This design was run with a modified .lib file in place of the original IHP SG13G2 PDK's. Gate delays, capacitances and power were changed (see the excerpt below), so these are not the results of the original IHP SG13G2. The PDK's .lef, .gds and wire RC files are unchanged.

[src/rtl/display_bcd_scheduler_if.sv]
// Request strobes, operands and display outputs of the shared BCD display scheduler.
// The master side drives requests; the slave side is the scheduler.
interface display_bcd_scheduler_if;
  logic        out;
  logic        in;
  logic [31:0] dados;
  logic [31:0] entrada;
  logic [31:0] endereco;
  logic [31:0] saida;
  logic [31:0] segmentos;
  logic [31:0] segmentosPrograma;
  logic        neg;
  logic        busy;
  logic        done;

  modport master (
    output out, in, dados, entrada, endereco,
    input  saida, segmentos, segmentosPrograma, neg, busy, done
  );

  modport slave (
    input  out, in, dados, entrada, endereco,
    output saida, segmentos, segmentosPrograma, neg, busy, done
  );
endinterface

[src/rtl/display_bcd_scheduler.sv]
// Time-shared iterative double-dabble converter feeding the data and program-address
// 7-segment displays; fixed priority out > in > pc with merged pending requests.
module display_bcd_scheduler #(
  parameter int unsigned DIGITS   = 8,
  parameter int unsigned MAG_BITS = 31,
  parameter bit          PC_AUTO  = 1'b1
) (
  input logic                     clock,
  input logic                     resetn,
  display_bcd_scheduler_if.slave  bus
);

  localparam int unsigned BCD_W = 4 * DIGITS;
  localparam int unsigned CNT_W = (MAG_BITS > 1) ? $clog2(MAG_BITS) : 1;
  localparam logic [CNT_W-1:0] CNT_LAST = CNT_W'(MAG_BITS - 1);

  typedef enum logic [1:0] {IDLE, LOAD, SHIFT, COMMIT} state_t;
  typedef enum logic [1:0] {SRC_OUT, SRC_IN, SRC_PC} src_t;

  state_t state, state_n;
  src_t   src;

  logic              pend_out, pend_in, pend_pc;
  logic [31:0]       hold_out, hold_in, hold_pc, pc_ref;
  logic [BCD_W-1:0]  bcd;
  logic [MAG_BITS-1:0] mag;
  logic              sgn;
  logic [CNT_W-1:0]  cnt;
  logic [31:0]       raw;

  logic [31:0]       saida_q, seg_q, segp_q;
  logic              neg_q, busy_q, done_q;
  logic              busy_n, done_n;

  logic              grant_out_c, grant_in_c, grant_pc_c, grant_any_c;
  logic              pc_req_c;
  logic [MAG_BITS-1:0] load_mag_c;
  logic              load_sgn_c;
  logic [31:0]       load_raw_c;
  src_t              load_src_c;
  logic [BCD_W-1:0]  bcd_adj_c;

  // Fixed-priority grant, only evaluated while idle.
  always_comb begin
    grant_out_c = (state == IDLE) && pend_out;
    grant_in_c  = (state == IDLE) && !pend_out && pend_in;
    grant_pc_c  = (state == IDLE) && !pend_out && !pend_in && pend_pc;
    grant_any_c = grant_out_c || grant_in_c || grant_pc_c;
    pc_req_c    = PC_AUTO && (bus.endereco != pc_ref);
  end

  // Operand selection for the granted source; OUT operands are signed.
  always_comb begin
    load_src_c = SRC_PC;
    load_sgn_c = 1'b0;
    load_raw_c = hold_pc;
    load_mag_c = MAG_BITS'(hold_pc);
    if (pend_out) begin
      load_src_c = SRC_OUT;
      load_sgn_c = hold_out[31];
      load_raw_c = hold_out;
      load_mag_c = MAG_BITS'(hold_out[31] ? (~hold_out + 32'd1) : hold_out);
    end else if (pend_in) begin
      load_src_c = SRC_IN;
      load_raw_c = hold_in;
      load_mag_c = MAG_BITS'(hold_in);
    end
  end

  // Add-3 correction of every BCD nibble that is 5 or more.
  always_comb begin
    bcd_adj_c = bcd;
    for (int i = 0; i < int'(DIGITS); i++) begin
      if (bcd[4*i +: 4] >= 4'd5) bcd_adj_c[4*i +: 4] = bcd[4*i +: 4] + 4'd3;
    end
  end

  // Next state and registered status outputs.
  always_comb begin
    state_n = state;
    done_n  = 1'b0;
    case (state)
      IDLE:        if (grant_any_c) state_n = LOAD;
      LOAD, SHIFT: state_n = (cnt == CNT_LAST) ? COMMIT : SHIFT;
      COMMIT: begin
        state_n = IDLE;
        done_n  = 1'b1;
      end
      default:     state_n = IDLE;
    endcase
    busy_n = (state_n != IDLE);
  end

  always_ff @(posedge clock or negedge resetn) begin
    if (!resetn) begin
      state  <= IDLE;
      busy_q <= 1'b0;
      done_q <= 1'b0;
    end else begin
      state  <= state_n;
      busy_q <= busy_n;
      done_q <= done_n;
    end
  end

  // Request capture: a new strobe beats a same-edge grant and the newest operand wins.
  always_ff @(posedge clock or negedge resetn) begin
    if (!resetn) begin
      pend_out <= 1'b0;
      pend_in  <= 1'b0;
      pend_pc  <= 1'b0;
      hold_out <= '0;
      hold_in  <= '0;
      hold_pc  <= '0;
    end else begin
      pend_out <= bus.out  | (pend_out & ~grant_out_c);
      pend_in  <= bus.in   | (pend_in  & ~grant_in_c);
      pend_pc  <= pc_req_c | (pend_pc  & ~grant_pc_c);
      if (bus.out) hold_out <= bus.dados;
      if (bus.in)  hold_in  <= bus.entrada;
      if (pc_req_c) hold_pc <= bus.endereco;
    end
  end

  // Conversion datapath and atomic display commit. The grant edge loads the
  // operand, so the LOAD cycle already performs the first shift.
  always_ff @(posedge clock or negedge resetn) begin
    if (!resetn) begin
      src     <= SRC_OUT;
      bcd     <= '0;
      mag     <= '0;
      sgn     <= 1'b0;
      cnt     <= '0;
      raw     <= '0;
      pc_ref  <= '0;
      saida_q <= '0;
      seg_q   <= '0;
      segp_q  <= '0;
      neg_q   <= 1'b0;
    end else begin
      case (state)
        IDLE: begin
          if (grant_any_c) begin
            src <= load_src_c;
            bcd <= '0;
            mag <= load_mag_c;
            sgn <= load_sgn_c;
            raw <= load_raw_c;
            cnt <= '0;
          end
        end
        LOAD, SHIFT: begin
          bcd <= {bcd_adj_c[BCD_W-2:0], mag[MAG_BITS-1]};
          mag <= {mag[MAG_BITS-2:0], 1'b0};
          cnt <= cnt + CNT_W'(1);
        end
        COMMIT: begin
          if (src == SRC_PC) begin
            segp_q <= 32'(bcd);
            pc_ref <= hold_pc;
          end else begin
            seg_q   <= 32'(bcd);
            saida_q <= raw;
            neg_q   <= sgn;
          end
        end
        default: ;
      endcase
    end
  end

  assign bus.saida             = saida_q;
  assign bus.segmentos         = seg_q;
  assign bus.segmentosPrograma = segp_q;
  assign bus.neg               = neg_q;
  assign bus.busy              = busy_q;
  assign bus.done              = done_q;

endmodule

[src/flat_wrapper.sv]
// flat-port wrapper written by rule: the top's interface ports become plain ports
module display_bcd_scheduler_flat 
#(
  parameter int unsigned DIGITS   = 8,
  parameter int unsigned MAG_BITS = 31,
  parameter bit          PC_AUTO  = 1'b1
)
  (clock, resetn, bus_out, bus_in, bus_dados, bus_entrada, bus_endereco, bus_saida, bus_segmentos, bus_segmentosPrograma, bus_neg, bus_busy, bus_done);
  display_bcd_scheduler_if bus_i ();
  input logic clock;
  input logic resetn;
  input wire logic [$bits(bus_i.out)-1:0] bus_out;
  input wire logic [$bits(bus_i.in)-1:0] bus_in;
  input wire logic [$bits(bus_i.dados)-1:0] bus_dados;
  input wire logic [$bits(bus_i.entrada)-1:0] bus_entrada;
  input wire logic [$bits(bus_i.endereco)-1:0] bus_endereco;
  output wire logic [$bits(bus_i.saida)-1:0] bus_saida;
  output wire logic [$bits(bus_i.segmentos)-1:0] bus_segmentos;
  output wire logic [$bits(bus_i.segmentosPrograma)-1:0] bus_segmentosPrograma;
  output wire logic [$bits(bus_i.neg)-1:0] bus_neg;
  output wire logic [$bits(bus_i.busy)-1:0] bus_busy;
  output wire logic [$bits(bus_i.done)-1:0] bus_done;
  assign bus_i.out = bus_out;
  assign bus_i.in = bus_in;
  assign bus_i.dados = bus_dados;
  assign bus_i.entrada = bus_entrada;
  assign bus_i.endereco = bus_endereco;
  assign bus_saida = bus_i.saida;
  assign bus_segmentos = bus_i.segmentos;
  assign bus_segmentosPrograma = bus_i.segmentosPrograma;
  assign bus_neg = bus_i.neg;
  assign bus_busy = bus_i.busy;
  assign bus_done = bus_i.done;
  display_bcd_scheduler #(.DIGITS(DIGITS), .MAG_BITS(MAG_BITS), .PC_AUTO(PC_AUTO)) u_core (.clock(clock), .resetn(resetn), .bus(bus_i));
endmodule
[config.mk]
export PLATFORM = ihp-sg13g2
export DESIGN_NAME = display_bcd_scheduler_flat
export DESIGN_NICKNAME = d
export VERILOG_FILES = /design/src/rtl/display_bcd_scheduler_if.sv /design/src/rtl/display_bcd_scheduler.sv /design/src/flat_wrapper.sv
export SDC_FILE = /design/constraint.sdc
export NUM_CORES = 1
export LEC_CHECK = 0
export ABC_CLOCK_PERIOD_IN_PS = 900
export BUFFER_PORTS_ARGS = -buffer_cell sg13g2_buf_4
export CORE_MARGIN = 20
export CORE_UTILIZATION = 34
export CTS_BUF_LIST = sg13g2_buf_4 sg13g2_buf_8 sg13g2_buf_16
export CTS_CLUSTER_DIAMETER = 100
export DETAILED_ROUTE_END_ITERATION = 12
export LIB_FILES = /design/modified/sg13g2_stdcell_typ_1p20V_25C.lib
export PLACE_DENSITY = 0.66
export SLEW_MARGIN = 20
export SYNTH_ARGS = -nofsm -noshare
export SYNTH_HDL_FRONTEND = slang
export SYNTH_SLANG_ARGS = --single-unit
[constraint.sdc]
create_clock -name clock -period 0.9 [get_ports clock]
set_input_delay 0.135 -clock clock [delete_from_list [all_inputs] [get_ports clock]]
set_output_delay 0.135 -clock clock [all_outputs]
set_load 0.01 [all_outputs]
[ihp-sg13g2_excerpts/config.mk]
# Excerpt of ihp-sg13g2/config.mk
# The design's config.mk overrides what is set with ?=.
export DONT_USE_CELLS += \
sg13g2_lgcp_1 \
sg13g2_sighold \
sg13g2_slgcp_1 \
sg13g2_dfrbp_2
export MIN_ROUTING_LAYER    ?= Metal2
export MAX_ROUTING_LAYER    ?= Metal5
[ihp-sg13g2_excerpts/tech.lef]
# Excerpt of ihp-sg13g2/lef/sg13g2_tech.lef
LAYER Metal1
  TYPE ROUTING ;
  DIRECTION HORIZONTAL ;
  PITCH 0.42 ;
  WIDTH 0.16 ;
END Metal1
LAYER Metal2
  TYPE ROUTING ;
  DIRECTION VERTICAL ;
  PITCH 0.48 ;
  WIDTH 0.20 ;
END Metal2
LAYER Metal3
  TYPE ROUTING ;
  DIRECTION HORIZONTAL ;
  PITCH 0.42 ;
  WIDTH 0.20 ;
END Metal3
LAYER Metal4
  TYPE ROUTING ;
  DIRECTION VERTICAL ;
  PITCH 0.48 ;
  WIDTH 0.20 ;
END Metal4
LAYER Metal5
  TYPE ROUTING ;
  DIRECTION HORIZONTAL ;
  PITCH 0.42 ;
  WIDTH 0.20 ;
END Metal5
# Excerpt of ihp-sg13g2/lef/sg13g2_stdcell.lef
SITE CoreSite
  CLASS CORE ;
  SIZE 0.48 BY 3.78 ;
END CoreSite
[ihp-sg13g2_excerpts/setRC.tcl]
# Excerpt of ihp-sg13g2/setRC.tcl
# Resistance in kohm and capacitance in pF, per um of wire. Final timing uses extracted values instead.
set_layer_rc -layer Metal2 -resistance 2.53519E-03 -capacitance 1.69121E-04
set_layer_rc -layer Metal3 -resistance 1.54329E-03 -capacitance 1.82832E-04
set_layer_rc -layer Metal4 -resistance 6.31424E-04 -capacitance 1.66454E-04
set_layer_rc -layer Metal5 -resistance 6.84051E-04 -capacitance 8.57431E-05
set_wire_rc -signal -resistance 2.07259E-03 -capacitance 1.73072E-04
set_wire_rc -clock -resistance 2.48603E-03 -capacitance 1.44812E-04
[ihp-sg13g2_excerpts/modified/cells.lib]
/* Modified .lib (not the original IHP SG13G2 values) */
/* Excerpt of the modified library that the flow read. It holds, for a selection of cell families,
   the type with the most instances after synthesis of the first run. It also covers part of the
   worst setup path after layout of the first run. Delay tables are given for some arcs of that
   path, cut to the rows and columns near its slews and loads. Where several tables fit an arc's
   edges, the slowest sets its delay; tables that set no delay on this path are left out. Further
   tables are examples, with their first few index points only. Everything else is left out. */
/* /design/modified/sg13g2_stdcell_typ_1p20V_25C.lib (modified) */
library (sg13g2_stdcell_typ_1p20V_25C) {
  delay_model : table_lookup;
  capacitive_load_unit (1,pf);
  leakage_power_unit : "1pW";
  time_unit : "1ns";
  voltage_unit : "1V";
  nom_voltage : 1.2;
  power_lut_template (POWER_7x7ds1) {
    variable_1 : input_transition_time;
    variable_2 : total_output_net_capacitance;
  }
  lu_table_template (TIMING_DELAY_7x7ds1) {
    variable_1 : input_net_transition;
    variable_2 : total_output_net_capacitance;
  }
  power_lut_template (passive_POWER_7x1ds1) {
    variable_1 : input_transition_time;
  }
  cell (sg13g2_a21oi_1) {
    area : 9.072;
    cell_leakage_power : 64.1071;
    pin (Y) {
      direction : "output";
      function : "!((A1*A2)+B1)";
      timing () {
        related_pin : "A1";
        timing_sense : negative_unate;
        timing_type : combinational;
        cell_rise (TIMING_DELAY_7x7ds1) {
          index_1 ("0.0186, 0.0966");
          index_2 ("0.001, 0.0234, 0.039");
          values ( \
            "0.0487866, 0.185851, 0.279485", \
            "0.0755537, 0.219608, 0.313684" \
          );
        }
      }
    }
    pin (A1) {
      direction : "input";
      capacitance : 0.00265225;
    }
    pin (A2) {
      direction : "input";
      capacitance : 0.00268355;
    }
    pin (B1) {
      direction : "input";
      capacitance : 0.0025329;
    }
  }
  cell (sg13g2_and2_1) {
    area : 9.072;
    cell_leakage_power : 126.601;
    pin (X) {
      direction : "output";
      function : "(A*B)";
      timing () {
        related_pin : "A";
        timing_sense : positive_unate;
        timing_type : combinational;
        cell_rise (TIMING_DELAY_7x7ds1) {
          index_1 ("0.0186, 0.0966");
          index_2 ("0.001, 0.0234, 0.039");
          values ( \
            "0.0722643, 0.147239, 0.194876", \
            "0.107351, 0.183387, 0.23094" \
          );
        }
      }
    }
    pin (A) {
      direction : "input";
      capacitance : 0.00213575;
    }
    pin (B) {
      direction : "input";
      capacitance : 0.00213034;
    }
  }
  cell (sg13g2_buf_1) {
    area : 7.2576;
    cell_leakage_power : 66.1902;
    pin (X) {
      direction : "output";
      function : "A";
    }
    pin (A) {
      direction : "input";
      capacitance : 0.0026029;
    }
  }
  cell (sg13g2_buf_4) {
    area : 14.5152;
    pin (X) {
      direction : "output";
      function : "A";
      timing () {
        related_pin : "A";
        timing_sense : positive_unate;
        timing_type : combinational;
        cell_fall (TIMING_DELAY_7x7ds1) {
          index_1 ("0.0186, 0.0966, 0.174");
          index_2 ("0.001, 0.0936");
          values ( \
            "0.0412134, 0.0835864", \
            "0.0658978, 0.108936", \
            "0.0821865, 0.126602" \
          );
        }
      }
    }
    pin (A) {
      direction : "input";
      capacitance : 0.00425747;
    }
  }
  cell (sg13g2_dfrbpq_1) {
    area : 48.9888;
    cell_leakage_power : 275.679;
    pin (Q) {
      direction : "output";
      function : "IQ";
    }
    pin (CLK) {
      direction : "input";
      capacitance : 0.00238192;
      internal_power () {
        rise_power (passive_POWER_7x1ds1) {
          index_1 ("0.0186, 0.0966");
          values ( \
            "0.0121515, 0.0117266" \
          );
        }
      }
    }
    pin (D) {
      direction : "input";
      capacitance : 0.00122087;
    }
    pin (RESET_B) {
      direction : "input";
      capacitance : 0.00437453;
    }
    ff (IQ,IQN) {
      clear : "RESET_B'";
      clocked_on : "CLK";
      next_state : "D";
    }
  }
  cell (sg13g2_dfrbpq_2) {
    area : 50.8032;
    pin (Q) {
      direction : "output";
      function : "IQ";
      timing () {
        related_pin : "CLK";
        timing_sense : non_unate;
        timing_type : rising_edge;
        cell_fall (TIMING_DELAY_7x7ds1) {
          index_1 ("0.0186, 0.0966");
          index_2 ("0.001, 0.0468, 0.078");
          values ( \
            "0.115089, 0.158127, 0.182317", \
            "0.141017, 0.184005, 0.208222" \
          );
        }
      }
    }
    pin (CLK) {
      direction : "input";
      capacitance : 0.00238999;
    }
    pin (D) {
      direction : "input";
      capacitance : 0.00122402;
    }
    pin (RESET_B) {
      direction : "input";
      capacitance : 0.00441242;
    }
    ff (IQ,IQN) {
      clear : "RESET_B'";
      clocked_on : "CLK";
      next_state : "D";
    }
  }
  cell (sg13g2_inv_1) {
    area : 5.4432;
    cell_leakage_power : 54.8128;
    pin (Y) {
      direction : "output";
      function : "!(A)";
      timing () {
        related_pin : "A";
        timing_sense : negative_unate;
        timing_type : combinational;
        cell_rise (TIMING_DELAY_7x7ds1) {
          index_1 ("0.0186, 0.0966, 0.174");
          index_2 ("0.001, 0.0234, 0.039");
          values ( \
            "0.0137783, 0.0568809, 0.0858518", \
            "0.0266884, 0.0853439, 0.115469", \
            "0.0331377, 0.10789, 0.141529" \
          );
        }
      }
    }
    pin (A) {
      direction : "input";
      capacitance : 0.00298215;
    }
  }
  cell (sg13g2_mux2_1) {
    area : 18.144;
    cell_leakage_power : 194.608;
    pin (X) {
      direction : "output";
      function : "(!S*A0)+(S*A1)";
      timing () {
        related_pin : "A0";
        timing_sense : positive_unate;
        timing_type : combinational;
        cell_rise (TIMING_DELAY_7x7ds1) {
          index_1 ("0.0186, 0.0966, 0.174");
          index_2 ("0.001, 0.0234, 0.039");
          values ( \
            "0.055989, 0.106037, 0.137495", \
            "0.081157, 0.13144, 0.162967", \
            "0.0982836, 0.1492, 0.180828" \
          );
        }
      }
      internal_power () {
        related_pin : "S";
        rise_power (POWER_7x7ds1) {
          index_1 ("0.0186, 0.0966");
          index_2 ("0.001, 0.0234, 0.039");
          values ( \
            "0.0133429, 0.0139023, 0.0139428", \
            "0.0132086, 0.0137397, 0.0138255" \
          );
        }
      }
    }
    pin (A0) {
      direction : "input";
      capacitance : 0.00225225;
    }
    pin (A1) {
      direction : "input";
      capacitance : 0.00233653;
    }
    pin (S) {
      direction : "input";
      capacitance : 0.00409075;
    }
  }
  cell (sg13g2_nand2_1) {
    area : 7.2576;
    cell_leakage_power : 58.4968;
    pin (Y) {
      direction : "output";
      function : "!(A*B)";
    }
    pin (A) {
      direction : "input";
      capacitance : 0.0026262;
    }
    pin (B) {
      direction : "input";
      capacitance : 0.00271009;
    }
  }
  cell (sg13g2_nand3_1) {
    area : 9.072;
    pin (Y) {
      direction : "output";
      function : "!(A*B*C)";
      timing () {
        related_pin : "A";
        timing_sense : negative_unate;
        timing_type : combinational;
        cell_fall (TIMING_DELAY_7x7ds1) {
          index_1 ("0.0186, 0.0966");
          index_2 ("0.001, 0.0234");
          values ( \
            "0.0289935, 0.11896", \
            "0.0458176, 0.143273" \
          );
        }
      }
    }
    pin (A) {
      direction : "input";
      capacitance : 0.00262059;
    }
    pin (B) {
      direction : "input";
      capacitance : 0.00273864;
    }
    pin (C) {
      direction : "input";
      capacitance : 0.00271104;
    }
  }
  cell (sg13g2_nor2_1) {
    area : 7.2576;
    cell_leakage_power : 37.3156;
    pin (Y) {
      direction : "output";
      function : "!(A+B)";
    }
    pin (A) {
      direction : "input";
      capacitance : 0.00288865;
    }
    pin (B) {
      direction : "input";
      capacitance : 0.00277311;
    }
  }
  cell (sg13g2_nor4_2) {
    area : 21.7728;
    pin (Y) {
      direction : "output";
      function : "!(A+B+C+D)";
      timing () {
        related_pin : "A";
        timing_sense : negative_unate;
        timing_type : combinational;
        cell_rise (TIMING_DELAY_7x7ds1) {
          index_1 ("0.0186, 0.0966");
          index_2 ("0.001, 0.0468, 0.078");
          values ( \
            "0.0867391, 0.301169, 0.444985", \
            "0.106595, 0.321454, 0.465786" \
          );
        }
      }
    }
    pin (A) {
      direction : "input";
      capacitance : 0.00547094;
    }
    pin (B) {
      direction : "input";
      capacitance : 0.0054313;
    }
    pin (C) {
      direction : "input";
      capacitance : 0.00538846;
    }
    pin (D) {
      direction : "input";
      capacitance : 0.00525727;
    }
  }
  cell (sg13g2_o21ai_1) {
    area : 9.072;
    cell_leakage_power : 55.7216;
    pin (Y) {
      direction : "output";
      function : "!((A1+A2)*B1)";
      timing () {
        related_pin : "A1";
        timing_sense : negative_unate;
        timing_type : combinational;
        cell_fall (TIMING_DELAY_7x7ds1) {
          index_1 ("0.0186, 0.0966");
          index_2 ("0.001, 0.0234");
          values ( \
            "0.0291959, 0.0890719", \
            "0.0461237, 0.11123" \
          );
        }
      }
      internal_power () {
        related_pin : "B1";
        rise_power (POWER_7x7ds1) {
          index_1 ("0.0186, 0.0966, 0.174");
          index_2 ("0.001, 0.0234, 0.039");
          values ( \
            "0.00177792, 0.00231708, 0.00230907", \
            "0.00161691, 0.00206929, 0.0021102", \
            "0.00177258, 0.00191743, 0.00206058" \
          );
        }
      }
    }
    pin (A1) {
      direction : "input";
      capacitance : 0.00300068;
    }
    pin (A2) {
      direction : "input";
      capacitance : 0.00297313;
    }
    pin (B1) {
      direction : "input";
      capacitance : 0.00285657;
    }
  }
  cell (sg13g2_or2_1) {
    area : 9.072;
    cell_leakage_power : 54.0006;
    pin (X) {
      direction : "output";
      function : "(A+B)";
    }
    pin (A) {
      direction : "input";
      capacitance : 0.00269094;
    }
    pin (B) {
      direction : "input";
      capacitance : 0.00250386;
    }
  }
  cell (sg13g2_or4_1) {
    area : 14.5152;
    pin (X) {
      direction : "output";
      function : "(A+B+C+D)";
      timing () {
        related_pin : "A";
        timing_sense : positive_unate;
        timing_type : combinational;
        cell_fall (TIMING_DELAY_7x7ds1) {
          index_1 ("0.0186, 0.0966");
          index_2 ("0.001, 0.0234");
          values ( \
            "0.188188, 0.276025", \
            "0.214635, 0.302451" \
          );
        }
      }
    }
    pin (A) {
      direction : "input";
      capacitance : 0.00282076;
    }
    pin (B) {
      direction : "input";
      capacitance : 0.00272189;
    }
    pin (C) {
      direction : "input";
      capacitance : 0.00268619;
    }
    pin (D) {
      direction : "input";
      capacitance : 0.0025967;
    }
  }
  cell (sg13g2_xor2_1) {
    area : 14.5152;
    cell_leakage_power : 168.183;
    pin (X) {
      direction : "output";
      function : "(A^B)";
      timing () {
        related_pin : "B";
        timing_sense : positive_unate;
        timing_type : combinational;
        when : "!A";
        cell_rise (TIMING_DELAY_7x7ds1) {
          index_1 ("0.0186, 0.0966");
          index_2 ("0.001, 0.0234");
          values ( \
            "0.0778532, 0.211481", \
            "0.110423, 0.246309" \
          );
        }
      }
    }
    pin (A) {
      direction : "input";
      capacitance : 0.00591763;
    }
    pin (B) {
      direction : "input";
      capacitance : 0.00528968;
    }
  }
}
The following results are with the modified .lib, not the original.
== Word level (Yosys, flattened, before mapping) ==
Index checks and enable logic that the tools add are counted.

* Word-level logic and storage cells: 99
* Register bits after elaboration: 335
* Output and inout bits: 99

* Add/sub/neg operators: 10
* Equal/unequal tests: 7
* Bitwise operators: 11
* Reduce and logical (&&, ||, !) cells: 17
* Muxes and demuxes: 26
* Magnitude comparators: 8

{| class="wikitable"
|+ Operators with widths
! cell !! number
|-
| $mux 31 || 4
|-
| $mux 32 || 3
|-
| $pmux 32 s2 || 1
|-
| $pmux 31 s2 || 1
|-
| $ge 4x3->1 const B || 8
|-
| $ne 32x32->1 || 1
|-
| $add 31x1->31 const B || 1
|-
| $not 31->31 || 1
|-
| $add 4x2->4 const B || 7
|-
| $mux 4 || 7
|-
| $pmux 5 s2 || 1
|-
| $reduce_and 2->1 || 4
|-
| $eq 2x2->1 const B || 3
|-
| $mux 2 || 3
|-
| $pmux 2 s3 || 1
|-
| $add 5x1->5 const B || 1
|-
| $eq 5x5->1 const B || 1
|-
| $logic_and 1x1->1 || 5
|-
| $mux 5 || 1
|-
| $not 1->1 || 4
|-
| $reduce_bool 2->1 || 2
|-
| $add 3x2->3 const B || 1
|-
| $and 1x1->1 || 3
|-
| $mux 1 || 3
|-
| 8 further kinds || 12
|}

== Longest topological paths before layout ==
Gate-level depths: netlist of the first run.

* Word-level depth: 8
* Gate-level depth with buffers: 9

== Worst setup path after synthesis of the first run ==
Ideal clock, no wire load.

* Path kind: reg-to-reg
* Start: register u_core.hold_out[2]
* End: register u_core.mag[29]
* Data arrival time: 0.895 ns
* Cell stages (with the launch flop): 8
* Slack: -0.081 ns
* Cells stage by stage: dfrbpq_1 or4_1 nor4_2 buf_4 nand4_1 and2_1 o21ai_1 nand4_1

* Longest elaborated chain between the ends: 6

{| class="wikitable"
|+ RTL lines
! item !! line !! text
|-
| start, declared || display_bcd_scheduler.sv:24 || <nowiki>logic [31:0] hold_out, hold_in, hold_pc, pc_ref;</nowiki>
|-
| start signal, assigned || display_bcd_scheduler.sv:119 || <nowiki>if (bus.out) hold_out <= bus.dados;</nowiki>
|-
| $not 31->31 || display_bcd_scheduler.sv:62 || <nowiki>load_mag_c = MAG_BITS'(hold_out[31] ? (~hold_out + 32'd1) : hold_out);</nowiki>
|-
| $add 31x1->31 || display_bcd_scheduler.sv:62 ||
|-
| $mux 31 || display_bcd_scheduler.sv:62 ||
|-
| $mux 31 || display_bcd_scheduler.sv:58 || <nowiki>if (pend_out) begin</nowiki>
|-
| $mux 31 || display_bcd_scheduler.sv:143 || <nowiki>if (grant_any_c) begin</nowiki>
|-
| $pmux 31 s2 || display_bcd_scheduler.sv:141 || <nowiki>case (state)</nowiki>
|-
| end signal, assigned || display_bcd_scheduler.sv:146 || <nowiki>mag <= load_mag_c;</nowiki>
|-
| end signal, assigned || display_bcd_scheduler.sv:154 || <nowiki>mag <= {mag[MAG_BITS-2:0], 1'b0};</nowiki>
|-
| end, declared || display_bcd_scheduler.sv:26 || <nowiki>logic [MAG_BITS-1:0] mag;</nowiki>
|}

No other way between the ends. The select of a mux whose other input is x is not followed.
A chain may end at the register's enable or synchronous reset.

== Final worst setup path of the first run ==
* Start: register u_core.hold_out[10]
* End: register u_core.mag[25]

The elaborated chain is that of the path after synthesis.

== Cells and area after synthesis of the first run, for the excerpt's cell types ==
{| class="wikitable"
|+ Instances and area
! cell !! number !! area (um2)
|-
| dfrbpq_1 || 335 || 16411.2
|-
| mux2_1 || 250 || 4536.0
|-
| o21ai_1 || 129 || 1170.3
|-
| buf_1 || 88 || 638.7
|-
| nand2_1 || 85 || 616.9
|-
| nor2_1 || 60 || 435.5
|-
| a21oi_1 || 53 || 480.8
|-
| xor2_1 || 48 || 696.7
|-
| inv_1 || 29 || 157.9
|-
| and2_1 || 24 || 217.7
|-
| nand3_1 || 18 || 163.3
|-
| or2_1 || 16 || 145.2
|-
| or4_1 || 3 || 43.5
|-
| nor4_2 || 1 || 21.8
|-
| buf_4 || 1 || 14.5
|-
| types not in the excerpt (14) || 165 || 1809.1
|-
| all cells || 1305 || 27559.1
|}

== Cell delays on the worst setup path of the routed design of the first run ==
Loads are pin plus wire capacitance. Wire resistance can move a delay away from a plain table lookup.

* Path kind: reg-to-reg
* Launch clock arrival: 0.1782 ns

{| class="wikitable"
|+ Arc by arc
! cell !! pins !! edges !! input wire delay (ns) !! input transition (ns) !! output load (pF) !! cell delay (ns) !! arrival at the output (ns)
|-
| dfrbpq_2 || CLK to Q || rise to fall || 0.0000 || 0.0149 || 0.0072 || 0.1196 || 0.2978
|-
| or4_1 || A to X || fall to fall || 0.0000 || 0.0175 || 0.0090 || 0.2189 || 0.5168
|-
| nor4_2 || A to Y || fall to rise || 0.0001 || 0.0598 || 0.0049 || 0.1153 || 0.6322
|-
| buf_4 || A to X || rise to rise || 0.0000 || 0.0824 || 0.0574 || 0.0984 || 0.7306
|-
| nand3_1 || A to Y || rise to fall || 0.0036 || 0.0490 || 0.0046 || 0.0506 || 0.7848
|-
| buf_4 || A to X || fall to fall || 0.0000 || 0.0454 || 0.0205 || 0.0586 || 0.8434
|-
| o21ai_1 || A1 to Y || fall to rise || 0.0002 || 0.0200 || 0.0081 || 0.0738 || 0.9174
|-
| xor2_1 || B to X || rise to rise || 0.0001 || 0.0702 || 0.0047 || 0.1218 || 1.0393
|-
| o21ai_1 || A1 to Y || rise to fall || 0.0000 || 0.0718 || 0.0014 || 0.0418 || 1.0812
|}

* Data arrival time: 1.0812 ns
* Required time: 0.9990 ns
* Slack: -0.0822 ns

The following results are with the modified .lib, not the original.
==> reports/metrics.csv, run 1 <==
metric;value;unit
outcome;complete, but fails checks;
violations;setup timing;
grt_overflow;0;
finish.utilization;44.4;%
routabilityCongestion;0.533;
diodes;0;
synth.distinct_cells;29;
synth_compound_area_share;8.82;%
p_per_area;1210;nW/um2
wire_per_inst;33.1;um
die_area;105000;um2
layout.nets;1832;
syn-num-nets;1405;
ant_nets;0;
max_freq;1.02;GHz
ctsHoldBuffers;0;
yosys.area_share.xor_xnor;3.32;%
die_w;325;um
wl;57500;um
syn_avg_cell_area;21.1;um2
syn_area;27600;um2
critPathSlowestCell;or4_1;
clockRootBuffer;buf_16;
critical-path-top-delay-family;simple AND/OR/NAND/NOR gates;
synth_seq_cells;335;
cts.sinks;335;
grt_usage;7.02;%
cp.required;1.00;ns
ios;199;
start_kind;register;
path_class;register to register;
tritoncts;built;
final_common_cell;dfrbpq_1;
numCtsBuffers;53;
fillers;4506;
layout_min_cycle_time;0.982;ns
drc;0;
initial_core_util;34.7;%
synth_area_leader_cell;dfrbpq_1;
max_cap_violations;0;
fin_worst_skew;0.00556;ns
finalSetupViolCount;53;
num_rows;74;
ys_warn_count;1;
core_area;79500;um2
area.growth.synth_to_final;28.0;%
ctsHtreeMaxLevel;3;
leakagePower;1920;nW
grt_pass1_wl;85500;um
postSynthCellCount;1305;
synth_area_leaders;dfrbpq_1 60%, mux2_1 16%, o21ai_1 4.2%, xor2_1 2.5%, buf_1 2.3%;
grt_pass1_vias;11400;
drv_slew;0;
dr.first_iter.drc_count;621;
hold_class;primary input to register;
slew_headroom;89.6;%
hold_violations;0;
fanout_violations;0;
final_cell_area;35300;um2
multi_input_area;10500;um2
worstPathCellList;or4_1 > nor4_2 > buf_4 > nand3_1 > buf_4 > o21ai_1 > xor2_1 > o21ai_1;
setup_slack;-0.0821;ns
regArea;16400;um2
dp.final_hpwl;45900;um
cts.clk_slew.worst_paths;0.02;ns
ys_seq_area_share;59.5;%
yosysTopAreaCellShare;59.5;%
path_max_fanout;6;
tns;-2.65;ns
vias_per_cell;6.29;
routed-via-count;10900;
synthMuxAreaShare;16.5;%
arrival;1.08;ns
numPortBuffers;198;
cp_num_buf_inv;2;
post_dp_cell_area;32100;um2
fin_crit_sh;109;%
rsz0062_at_grt;true;
final_cell_mix;330 x dfrbpq_1, 250 x mux2_1, 211 x buf_4, 175 x buf_1, 129 x o21ai_1;
yosys.area_share.simple;8.85;%
cpPeakStageDelay;0.22;ns
timing.hold.ws;0.0640;ns
die_h;325;um
synth_comb_area_leader;multiplexers;
dr.pass1.iters;4;
drive_gt1_share;21.7;%
grt_max_degree;9;
worst_pin_slew;0.261;ns
endpoint_kind;register;
ir_worst_vdd;24.5;mV
clk_latency;0.18;ns
tap_cells;0;
dp_slack;-0.147;ns
cts_buffer_depth;3;
antenna_found_initial;0;
-- power by group --
part | switching [mW] | internal (mW)
logic | 1.59 | 2.44
clock network | 4.51 | 8.88
registers | 0.861 | 24.3
-- final timing paths --
kind | slack (ns) | end | from | depth (start not counted)
worst min-delay path | 0.06 | u_core.hold_out[7]$_DFFE_PN0P_ | bus_dados[7] | 3
worst max register to register | -0.08 | u_core.mag[25]$_DFFE_PN0P_ | u_core.hold_out[10]$_DFFE_PN0P_ | 8
max in group asynchronous | 0.28 | u_core.hold_in[20]$_DFFE_PN0P_ | resetn | 5
min in group asynchronous | 0.20 | u_core.hold_pc[27]$_DFFE_PN0P_ | resetn | 3
worst min register to register | 0.18 | u_core.raw[11]$_DFFE_PN0P_ | u_core.raw[11]$_DFFE_PN0P_ | 2
worst max-delay path | -0.08 | u_core.mag[25]$_DFFE_PN0P_ | u_core.hold_out[10]$_DFFE_PN0P_ | 8
-- routing by layer --
metal	vias up	share of wire, %	global-route usage [%]	wire length, um
Metal1	5713	-	-	-
Metal2	5017	50	16.4	28900
Metal3	215	47	12.1	27300
Metal4	2	2.3	0	1340
Metal5	-	0.033	0	19
-- what timing repair did --
item,4_1_cts,5_1_grt
resized for setup,23,45
setup buffers,10,3
pin swaps,28,30
setup endpoints to repair,94,132
-- worst min-delay path: stages --
cell and delay [ns]:
buf_4 0.04, nand2_1 0.03, o21ai_1 0.02
-- sequential cells by signal, indices dropped and copies added, names as in the netlist, 2 cells and up --
| name | count |
|---|---|
| u_core.hold_out | 32 |
| u_core.state | 2 |
| u_core.pc_ref | 32 |
| u_core.hold_pc | 32 |
| u_core.mag | 31 |
| u_core.cnt | 5 |
| u_core.bus.saida | 32 |
| u_core.raw | 32 |
| u_core.bcd | 32 |
| u_core.hold_in | 32 |
| u_core.bus.segmentos | 32 |
| u_core.bus.segmentosPrograma | 32 |
| u_core.src | 2 |
-- cells by family (layout without fill, tap and decap cells) --
kind of cell / count (synthesis) / after routing
flip-flops: 335 / 335
XOR/XNOR: 63 / 63
AND/OR/NAND/NOR: 289 / 289
buffers and inverters: 120 / 554
multiplexers: 250 / 250
AO/OA/AOI/OAI: 248 / 248
-- stage by stage --
stage	std cells	total power, mW
6_report	1739	42.5
5_1_grt	1739	43.8
4_1_cts	1739	42.7
3_5_place_dp	1669	29.3
3_3_place_gp	1668	29.1
2_1_floorplan	1305	27.2
-- cells in the mapped netlist --
cell type	n
a21o_1	12
a21oi_1	53
a221oi_1	11
a22oi_1	43
and2_1	24
and3_1	1
buf_1	88
buf_2	2
buf_4	1
dfrbpq_1	335
inv_1	29
mux2_1	250
nand2_1	85
nand2b_1	41
nand3_1	18
nand3b_1	1
nand4_1	7
nor2_1	60
nor2b_1	2
nor3_1	17
nor3_2	1
nor4_1	11
nor4_2	1
o21ai_1	129
or2_1	16
or3_1	1
or4_1	3
xnor2_1	15
xor2_1	48
-- cell type report --
| cell class | instances | area share [%] |
|---|---|---|
| sequential | 335 | 46.5 |
| multi-input combinational | 850 | 29.6 |
| timing repair buffer | 463 | 15.9 |
| clock buffer | 58 | 7.39 |
| inverter | 29 | 0.452 |
| clock inverter | 4 | 0.0926 |
Note: power is estimated with default switching activity, not from simulation.
==> run 2: changes to the inputs <==
--- a/config.mk
+++ b/config.mk
@@ -8,12 +8,12 @@
 export ABC_CLOCK_PERIOD_IN_PS = 900
 export BUFFER_PORTS_ARGS = -buffer_cell sg13g2_buf_4
 export CORE_MARGIN = 20
-export CORE_UTILIZATION = 34
-export CTS_BUF_LIST = sg13g2_buf_4 sg13g2_buf_8 sg13g2_buf_16
+export CORE_UTILIZATION = 53
+export CTS_BUF_LIST = sg13g2_buf_8
 export CTS_CLUSTER_DIAMETER = 100
 export DETAILED_ROUTE_END_ITERATION = 12
 export LIB_FILES = /design/modified/sg13g2_stdcell_typ_1p20V_25C.lib
-export PLACE_DENSITY = 0.66
+export PLACE_DENSITY = 0.91
 export SLEW_MARGIN = 20
 export SYNTH_ARGS = -nofsm -noshare
 export SYNTH_HDL_FRONTEND = slang
The following results are with the modified .lib, not the original.
==> run 2 against run 1 <==
Count of clock-buffer cells in the layout fell by 1. Combinational power up 2%. Power shrank 12%. Clock skew up 0.0021 ns. Critical endpoint is now u_core.hold_pc[14]$_DFFE_PN0P_. Hold slack worse by 0.015 ns. Sequential power is essentially flat. Non-clock buffer count increased by 3. Register-to-register slack worse by 0.16 ns. Largest power group unchanged. The run still ends with setup timing unresolved. Worst setup slack lost 0.16 ns. First-iteration DRC count up 31%. Critical path depth shrank 1. Sequential share of layout area increased by 1.6 points.
==> reports/metrics.csv, run 2 (synthesized netlist as in run 1, its figures left out) <==
metric;value;unit;change
outcome;complete, but fails checks;;
violations;setup timing;;
drive_gt1_share;22.7;%;+0.92 points
die_w;268;um;-17%
cts.clk_slew.worst_paths;0.02;ns;about the same
start_kind;register;;
layout_min_cycle_time;1.14;ns;+0.157 ns
clk_latency;0.19;ns;about the same
fin_crit_sh;127;%;+17 points
r2r_slack;-0.24;ns;-0.16 ns
dp_slack;-0.143;ns;+0.00427 ns
clockRootBuffer;buf_8;;
ctsHoldBuffers;0;;unchanged
placedCellCount;1667;;-0.12%
setup_slack;-0.239;ns;-0.157 ns
power;37.2;mW;-12%
fanout_violations;0;;unchanged
grt_pass1_wl;84700;um;-0.88%
rsz0062_at_grt;true;;
path_class;register to register;;
final_cell_area;34100;um2;-3.2%
internal_power;31.1;mW;-12%
wire_per_inst;33.6;um;+1.5%
fin_worst_skew;0.00765;ns;+0.00210 ns
max_cap_violations;0;;unchanged
antenna_found_initial;0;;unchanged
leakagePower;850;nW;-56%
p_switching;6.11;mW;-12%
die_area;71800;um2;-32%
drv_slew;0;;unchanged
finalSetupViolCount;85;;+60%
area.growth.synth_to_final;23.9;%;
endpoint_kind;register;;
layout.nets;1834;;+0.11%
fillers;2034;;-55%
numCtsBuffers;52;;-1.9%
post_dp_cell_area;32000;um2;-0.33%
tap_cells;0;;unchanged
tritoncts;built;;
final_cells;1739;;unchanged
p_per_area;1090;nW/um2;-9.5%
drc;0;;unchanged
p_comb_share;11.0;%;+1.5 points
dr.first_iter.drc_count;814;;+31%
path_max_fanout;7;;+1
core_area;50700;um2;-36%
diodes;0;;unchanged
grt_usage;9.99;%;+3.0 points
dp.final_hpwl;44000;um;-4.3%
grt_pass1_vias;11500;;+0.61%
cp.required;1.01;ns;about the same
initial_core_util;54.3;%;+20 points
worst_pin_slew;0.276;ns;+0.0148 ns
ios;199;;unchanged
numPortBuffers;198;;unchanged
num_rows;59;;-20%
max_freq;0.878;GHz;-14%
ir_worst_vdd;15.2;mV;-38%
routed-via-count;11700;;+7.1%
grt_max_degree;9;;unchanged
final_cell_mix;329 x dfrbpq_1, 250 x mux2_1, 209 x buf_4, 171 x buf_1, 129 x o21ai_1;;
ctsHtreeMaxLevel;3;;unchanged
final_common_cell;dfrbpq_1;;
seqPwrFrac;67.5;%;+8.4 points
routabilityCongestion;0.562;;+5.5%
swShare;16.4;%;+0.025 points
die_h;268;um;-17%
vias_per_cell;6.74;;+7.1%
hold_class;primary input to register;;
arrival;1.25;ns;+0.17 ns
grt_overflow;0;;unchanged
dr.pass1.iters;4;;unchanged
cts_buffer_depth;3;;unchanged
cts.sinks;335;;unchanged
slew_headroom;89.0;%;-0.59 points
pwr-share-clk;21.5;%;-10 points
wl;58400;um;+1.5%
ant_nets;0;;unchanged
hold_violations;0;;unchanged
## run 2: cell types whose count changed in the layout (fill, tap and decap cells not counted), sizes merged
cell  change
buf       +2
inv       -2
## run 2: timing repair
action | in CTS | in global routing
cloned | 0 | 0
resized for setup | 23 | 75
setup buffers | 2 | 14
endpoints found under the setup margin | 115 | 121
pin swaps | 24 | 36
## run 2: final timing paths
path	startpoint	to	depth (start not counted)
setup / recovery	u_core.pc_ref[30]$_DFFE_PN0P_	u_core.hold_pc[14]$_DFFE_PN0P_	7
hold / removal	bus_dados[7]	u_core.hold_out[7]$_DFFE_PN0P_	3
setup reg to reg	u_core.pc_ref[30]$_DFFE_PN0P_	u_core.hold_pc[14]$_DFFE_PN0P_	7
hold reg to reg	u_core.raw[3]$_DFFE_PN0P_	u_core.raw[3]$_DFFE_PN0P_	2
max in group asynchronous	resetn	u_core.bus.saida[8]$_DFFE_PN0P_	4
min in group asynchronous	resetn	u_core.pc_ref[7]$_DFFE_PN0P_	2
## run 2: metrics by stage
step	setup TNS (ns)	hold WS (ns)	utilization, %
floorplan	-0.220	0.169	-
global placement	-9.20	0.176	63.1
detailed placement	-8.15	0.180	63.1
CTS	-1.96	0.0316	66.1
global route	-12.30	0.0275	67.3
finish	-9.57	0.0486	67.3
## run 2: cell type report
class	instances	area, um2	share of cell area [%]
repair buffers	466	5680	16.6
clock inverters	2	18.1	0.0531
inverters	29	171	0.500
clock buffers	57	1340	3.94
multi-input cells	850	10500	30.8
flip-flops and latches	335	16400	48.1
## run 2: routing by layer
layer	routed length, um	global-route usage, %
Metal2	29700	24.7
Metal4	2730	0.0894
Metal5	9	0
Metal3	25900	16.1
## run 2: power groups by stage
stage | logic [mW] | registers (mW) | clock network (mW)
2_1_floorplan | 2.20 | 25.0 | 0
3_3_place_gp | 3.86 | 25.2 | 0
3_5_place_dp | 4.03 | 25.3 | 0
4_1_cts | 4.08 | 25.2 | 8.00
5_1_grt | 4.43 | 25.3 | 8.50
6_report | 4.10 | 25.2 | 7.99
## run 2: worst max-delay path, stage by stage (launching register included)
cell,delay [ns]
dfrbpq_1,0.14
xor2_1,0.13
nor4_1,0.22
nand4_1,0.19
nor2_2,0.13
buf_8,0.08
buf_8,0.05
mux2_1,0.12
==> run 3: changes to the inputs <==
--- a/config.mk
+++ b/config.mk
@@ -7,13 +7,14 @@
 export LEC_CHECK = 0
 export ABC_CLOCK_PERIOD_IN_PS = 900
 export BUFFER_PORTS_ARGS = -buffer_cell sg13g2_buf_4
+export CORE_ASPECT_RATIO = 2
 export CORE_MARGIN = 20
-export CORE_UTILIZATION = 53
+export CORE_UTILIZATION = 45
 export CTS_BUF_LIST = sg13g2_buf_8
 export CTS_CLUSTER_DIAMETER = 100
 export DETAILED_ROUTE_END_ITERATION = 12
 export LIB_FILES = /design/modified/sg13g2_stdcell_typ_1p20V_25C.lib
-export PLACE_DENSITY = 0.91
+export PLACE_DENSITY = 0.81
 export SLEW_MARGIN = 20
 export SYNTH_ARGS = -nofsm -noshare
 export SYNTH_HDL_FRONTEND = slang
==> constraint.sdc (replaced) <==
create_clock -name clock -period 0.9 [get_ports clock]
set_input_delay 0.135 -clock clock [delete_from_list [all_inputs] [get_ports clock]]
set_output_delay 0.135 -clock clock [all_outputs]
set_load 0.02 [all_outputs]
The following results are with the modified .lib, not the original.
==> run 3 against run 2 <==
The flow still finishes with violations (setup timing). Global-route usage is 1.1 points lower. First-iteration DRC count is 11% lower. Sequential power hardly changed. Core utilization is 9.8 points lower. Critical endpoint is now u_core.mag[12]$_DFFE_PN0P_. Highest routed layer is now Metal4.
==> reports/metrics.csv, run 3 (synthesized netlist as in run 1, its figures left out) <==
metric;value;unit;change
r2r_start;u_core.hold_out[10]$_DFFE_PN0P_;;
pwr-share-clk;21.4;%;about the same
max_freq;0.934;GHz;+6.4%
timing.critical_path.mode_cell;buf_8;;
path_class;register to register;;
die_area;83800;um2;+17%
grt_usage;8.92;%;-1.1 points
max_cap_violations;0;;unchanged
path_max_fanout;7;;unchanged
grt_pass1_vias;11300;;-1.0%
drv_slew;0;;unchanged
swShare;16.7;%;+0.35 points
r2r_end;u_core.mag[12]$_DFFE_PN0P_;;
slew_headroom;89.5;%;+0.47 points
p_switching;6.26;mW;+2.5%
critPathSlowestCell;or4_1;;
critical-path-top-delay-family;simple AND/OR/NAND/NOR gates;;
grt_overflow;0;;unchanged
final_cell_mix;330 x dfrbpq_1, 250 x mux2_1, 219 x buf_4, 185 x buf_1, 129 x o21ai_1;;
drive_gt1_share;22.8;%;+0.19 points
outcome;complete, but fails checks;;
r2r_slack;-0.17;ns;+0.07 ns
area.growth.synth_to_final;25.3;%;
fanout_violations;0;;unchanged
cp_num_buf_inv;3;;+1
wire_per_inst;32.8;um;-2.2%
fillers;2939;;+44%
dr.pass1.iters;4;;unchanged
hold_class;primary input to register;;
clockRootBuffer;buf_8;;
internal_power;31.1;mW;about the same
numCtsBuffers;51;;-1.9%
setup_slack;-0.171;ns;+0.0682 ns
arrival;1.19;ns;-0.06 ns
tap_cells;0;;unchanged
die_w;215;um;-20%
ctsHtreeMaxLevel;3;;unchanged
dp_slack;-0.174;ns;-0.0315 ns
routabilityCongestion;0.515;;-8.4%
final_cells;1764;;+1.4%
finalSetupViolCount;76;;-11%
worstPathCellList;or4_1 > nor4_2 > buf_8 > buf_1 > buf_8 > a21oi_2 > xnor2_1 > a21oi_1 > nand2b_1;;
ctsHoldBuffers;0;;unchanged
p_comb_share;11.5;%;+0.5 points
ant_nets;0;;unchanged
hold_violations;0;;unchanged
tritoncts;built;;
dr.first_iter.drc_count;728;;-11%
seqPwrFrac;67.1;%;-0.4 points
r2r_cells;9;;+2
ir_worst_vdd;29.2;mV;+92%
violations;setup timing;;
dp.final_hpwl;45300;um;+3.1%
antenna_found_initial;0;;unchanged
p_per_area;1080;nW/um2;-0.70%
drc;0;;unchanged
layout.nets;1859;;+1.4%
numPortBuffers;198;;unchanged
wl;57900;um;-0.84%
whs_endpoint;u_core.hold_out[11]$_DFFE_PN0P_;;
min_from;bus_dados[11];;
start_kind;register;;
core_area;60100;um2;+18%
fin_worst_skew;0.00680;ns;-0.000853 ns
cts_buffer_depth;3;;unchanged
routed-via-count;11500;;-2.2%
fin_crit_sh;119;%;-7.6 points
placedCellCount;1673;;+0.36%
ios;199;;unchanged
final_common_cell;dfrbpq_1;;
initial_core_util;45.9;%;-8.5 points
diodes;0;;unchanged
endpoint_kind;register;;
min_path_cells;3;;unchanged
die_h;390;um;+45%
cpPeakStageDelay;0.25;ns;+0.03 ns
cts.sinks;335;;unchanged
leakagePower;1190;nW;+40%
rsz0062_at_grt;true;;
vias_per_cell;6.50;;-3.6%
cts.clk_slew.worst_paths;0.02;ns;about the same
grt_pass1_wl;85300;um;+0.69%
cp.required;1.02;ns;about the same
clk_latency;0.20;ns;about the same
num_rows;91;;+54%
timing.hold.ws;0.0468;ns;-0.00178 ns
grt_max_degree;9;;unchanged
layout_min_cycle_time;1.07;ns;-0.0682 ns
worst_pin_slew;0.264;ns;-0.0118 ns
[run 3: what timing repair did]
item                                    4_1_cts  5_1_grt
resized for setup                            37       65
endpoints found under the setup margin      124      142
pin swaps                                    33       42
cloned                                        0        0
endpoints found under the hold margin         0        0
setup buffers                                13       21
[run 3: worst max path at each step]
stage	cells after the start	endpoint	start	slack, ns
2_1_floorplan	7	u_core.mag[29]$_DFFE_PN0P_	u_core.hold_out[5]$_DFFE_PN0P_	-0.05
3_3_place_gp	8	u_core.mag[20]$_DFFE_PN0P_	u_core.hold_out[10]$_DFFE_PN0P_	-0.12
3_5_place_dp	8	u_core.hold_pc[25]$_DFFE_PN0P_	bus_endereco[26]	-0.17
4_1_cts	8	u_core.mag[20]$_DFFE_PN0P_	u_core.hold_out[9]$_DFFE_PN0P_	-0.15
5_1_grt	8	u_core.mag[26]$_DFFE_PN0P_	u_core.hold_out[10]$_DFFE_PN0P_	-0.21
6_report	9	u_core.mag[12]$_DFFE_PN0P_	u_core.hold_out[10]$_DFFE_PN0P_	-0.17
[run 3: layer usage]
metal / wire [um] / up-vias / part of all wire [%] / track usage [%]
Metal1: - / 5764 / - / -
Metal2: 32900 / 5317 / 57 / 24.5
Metal3: 22300 / 385 / 39 / 12.1
Metal4: 2660 / 0 / 4.6 / 0.205
Metal5: 0 / - / 0 / 0
[run 3: area by class of cell]
class | instances | area [um2] | area share, %
Clock inverter | 1 | 5.44 | 0.0158
Sequential cell | 335 | 16400 | 47.6
Timing Repair Buffer | 492 | 6070 | 17.6
Multi-Input combinational cell | 850 | 10500 | 30.5
Clock buffer | 57 | 1340 | 3.89
Inverter | 29 | 171 | 0.494
[run 3: worst register-to-register path, stage delays in order (launching register included)]
cell	delay, ns
dfrbpq_2	0.12
or4_1	0.25
nor4_2	0.15
buf_8	0.08
buf_1	0.06
buf_8	0.05
a21oi_2	0.05
xnor2_1	0.10
a21oi_1	0.09
nand2b_1	0.05
[run 3: power groups by stage]
stage / registers [mW] / logic [mW] / clock network (mW)
floorplan: 25.2 / 2.20 / 0
global placement: 25.1 / 4.15 / 0
detailed placement: 25.2 / 4.28 / 0
CTS: 25.1 / 4.33 / 8.09
global route: 25.3 / 4.68 / 8.66
finish: 25.1 / 4.32 / 7.99
[run 3: through the flow]
stage / utilization, % / total power, mW / setup TNS [ns] / area (um2)
global route: 57.5 / 38.6 / -10.04 / 34500
detailed placement: 53.5 / 29.5 / -8.90 / 32200
floorplan: - / 27.4 / -0.220 / 27600
global placement: 53.5 / 29.3 / -5.59 / 32200
CTS: 56.4 / 37.5 / -3.46 / 33900
finish: 57.5 / 37.4 / -5.38 / 34500
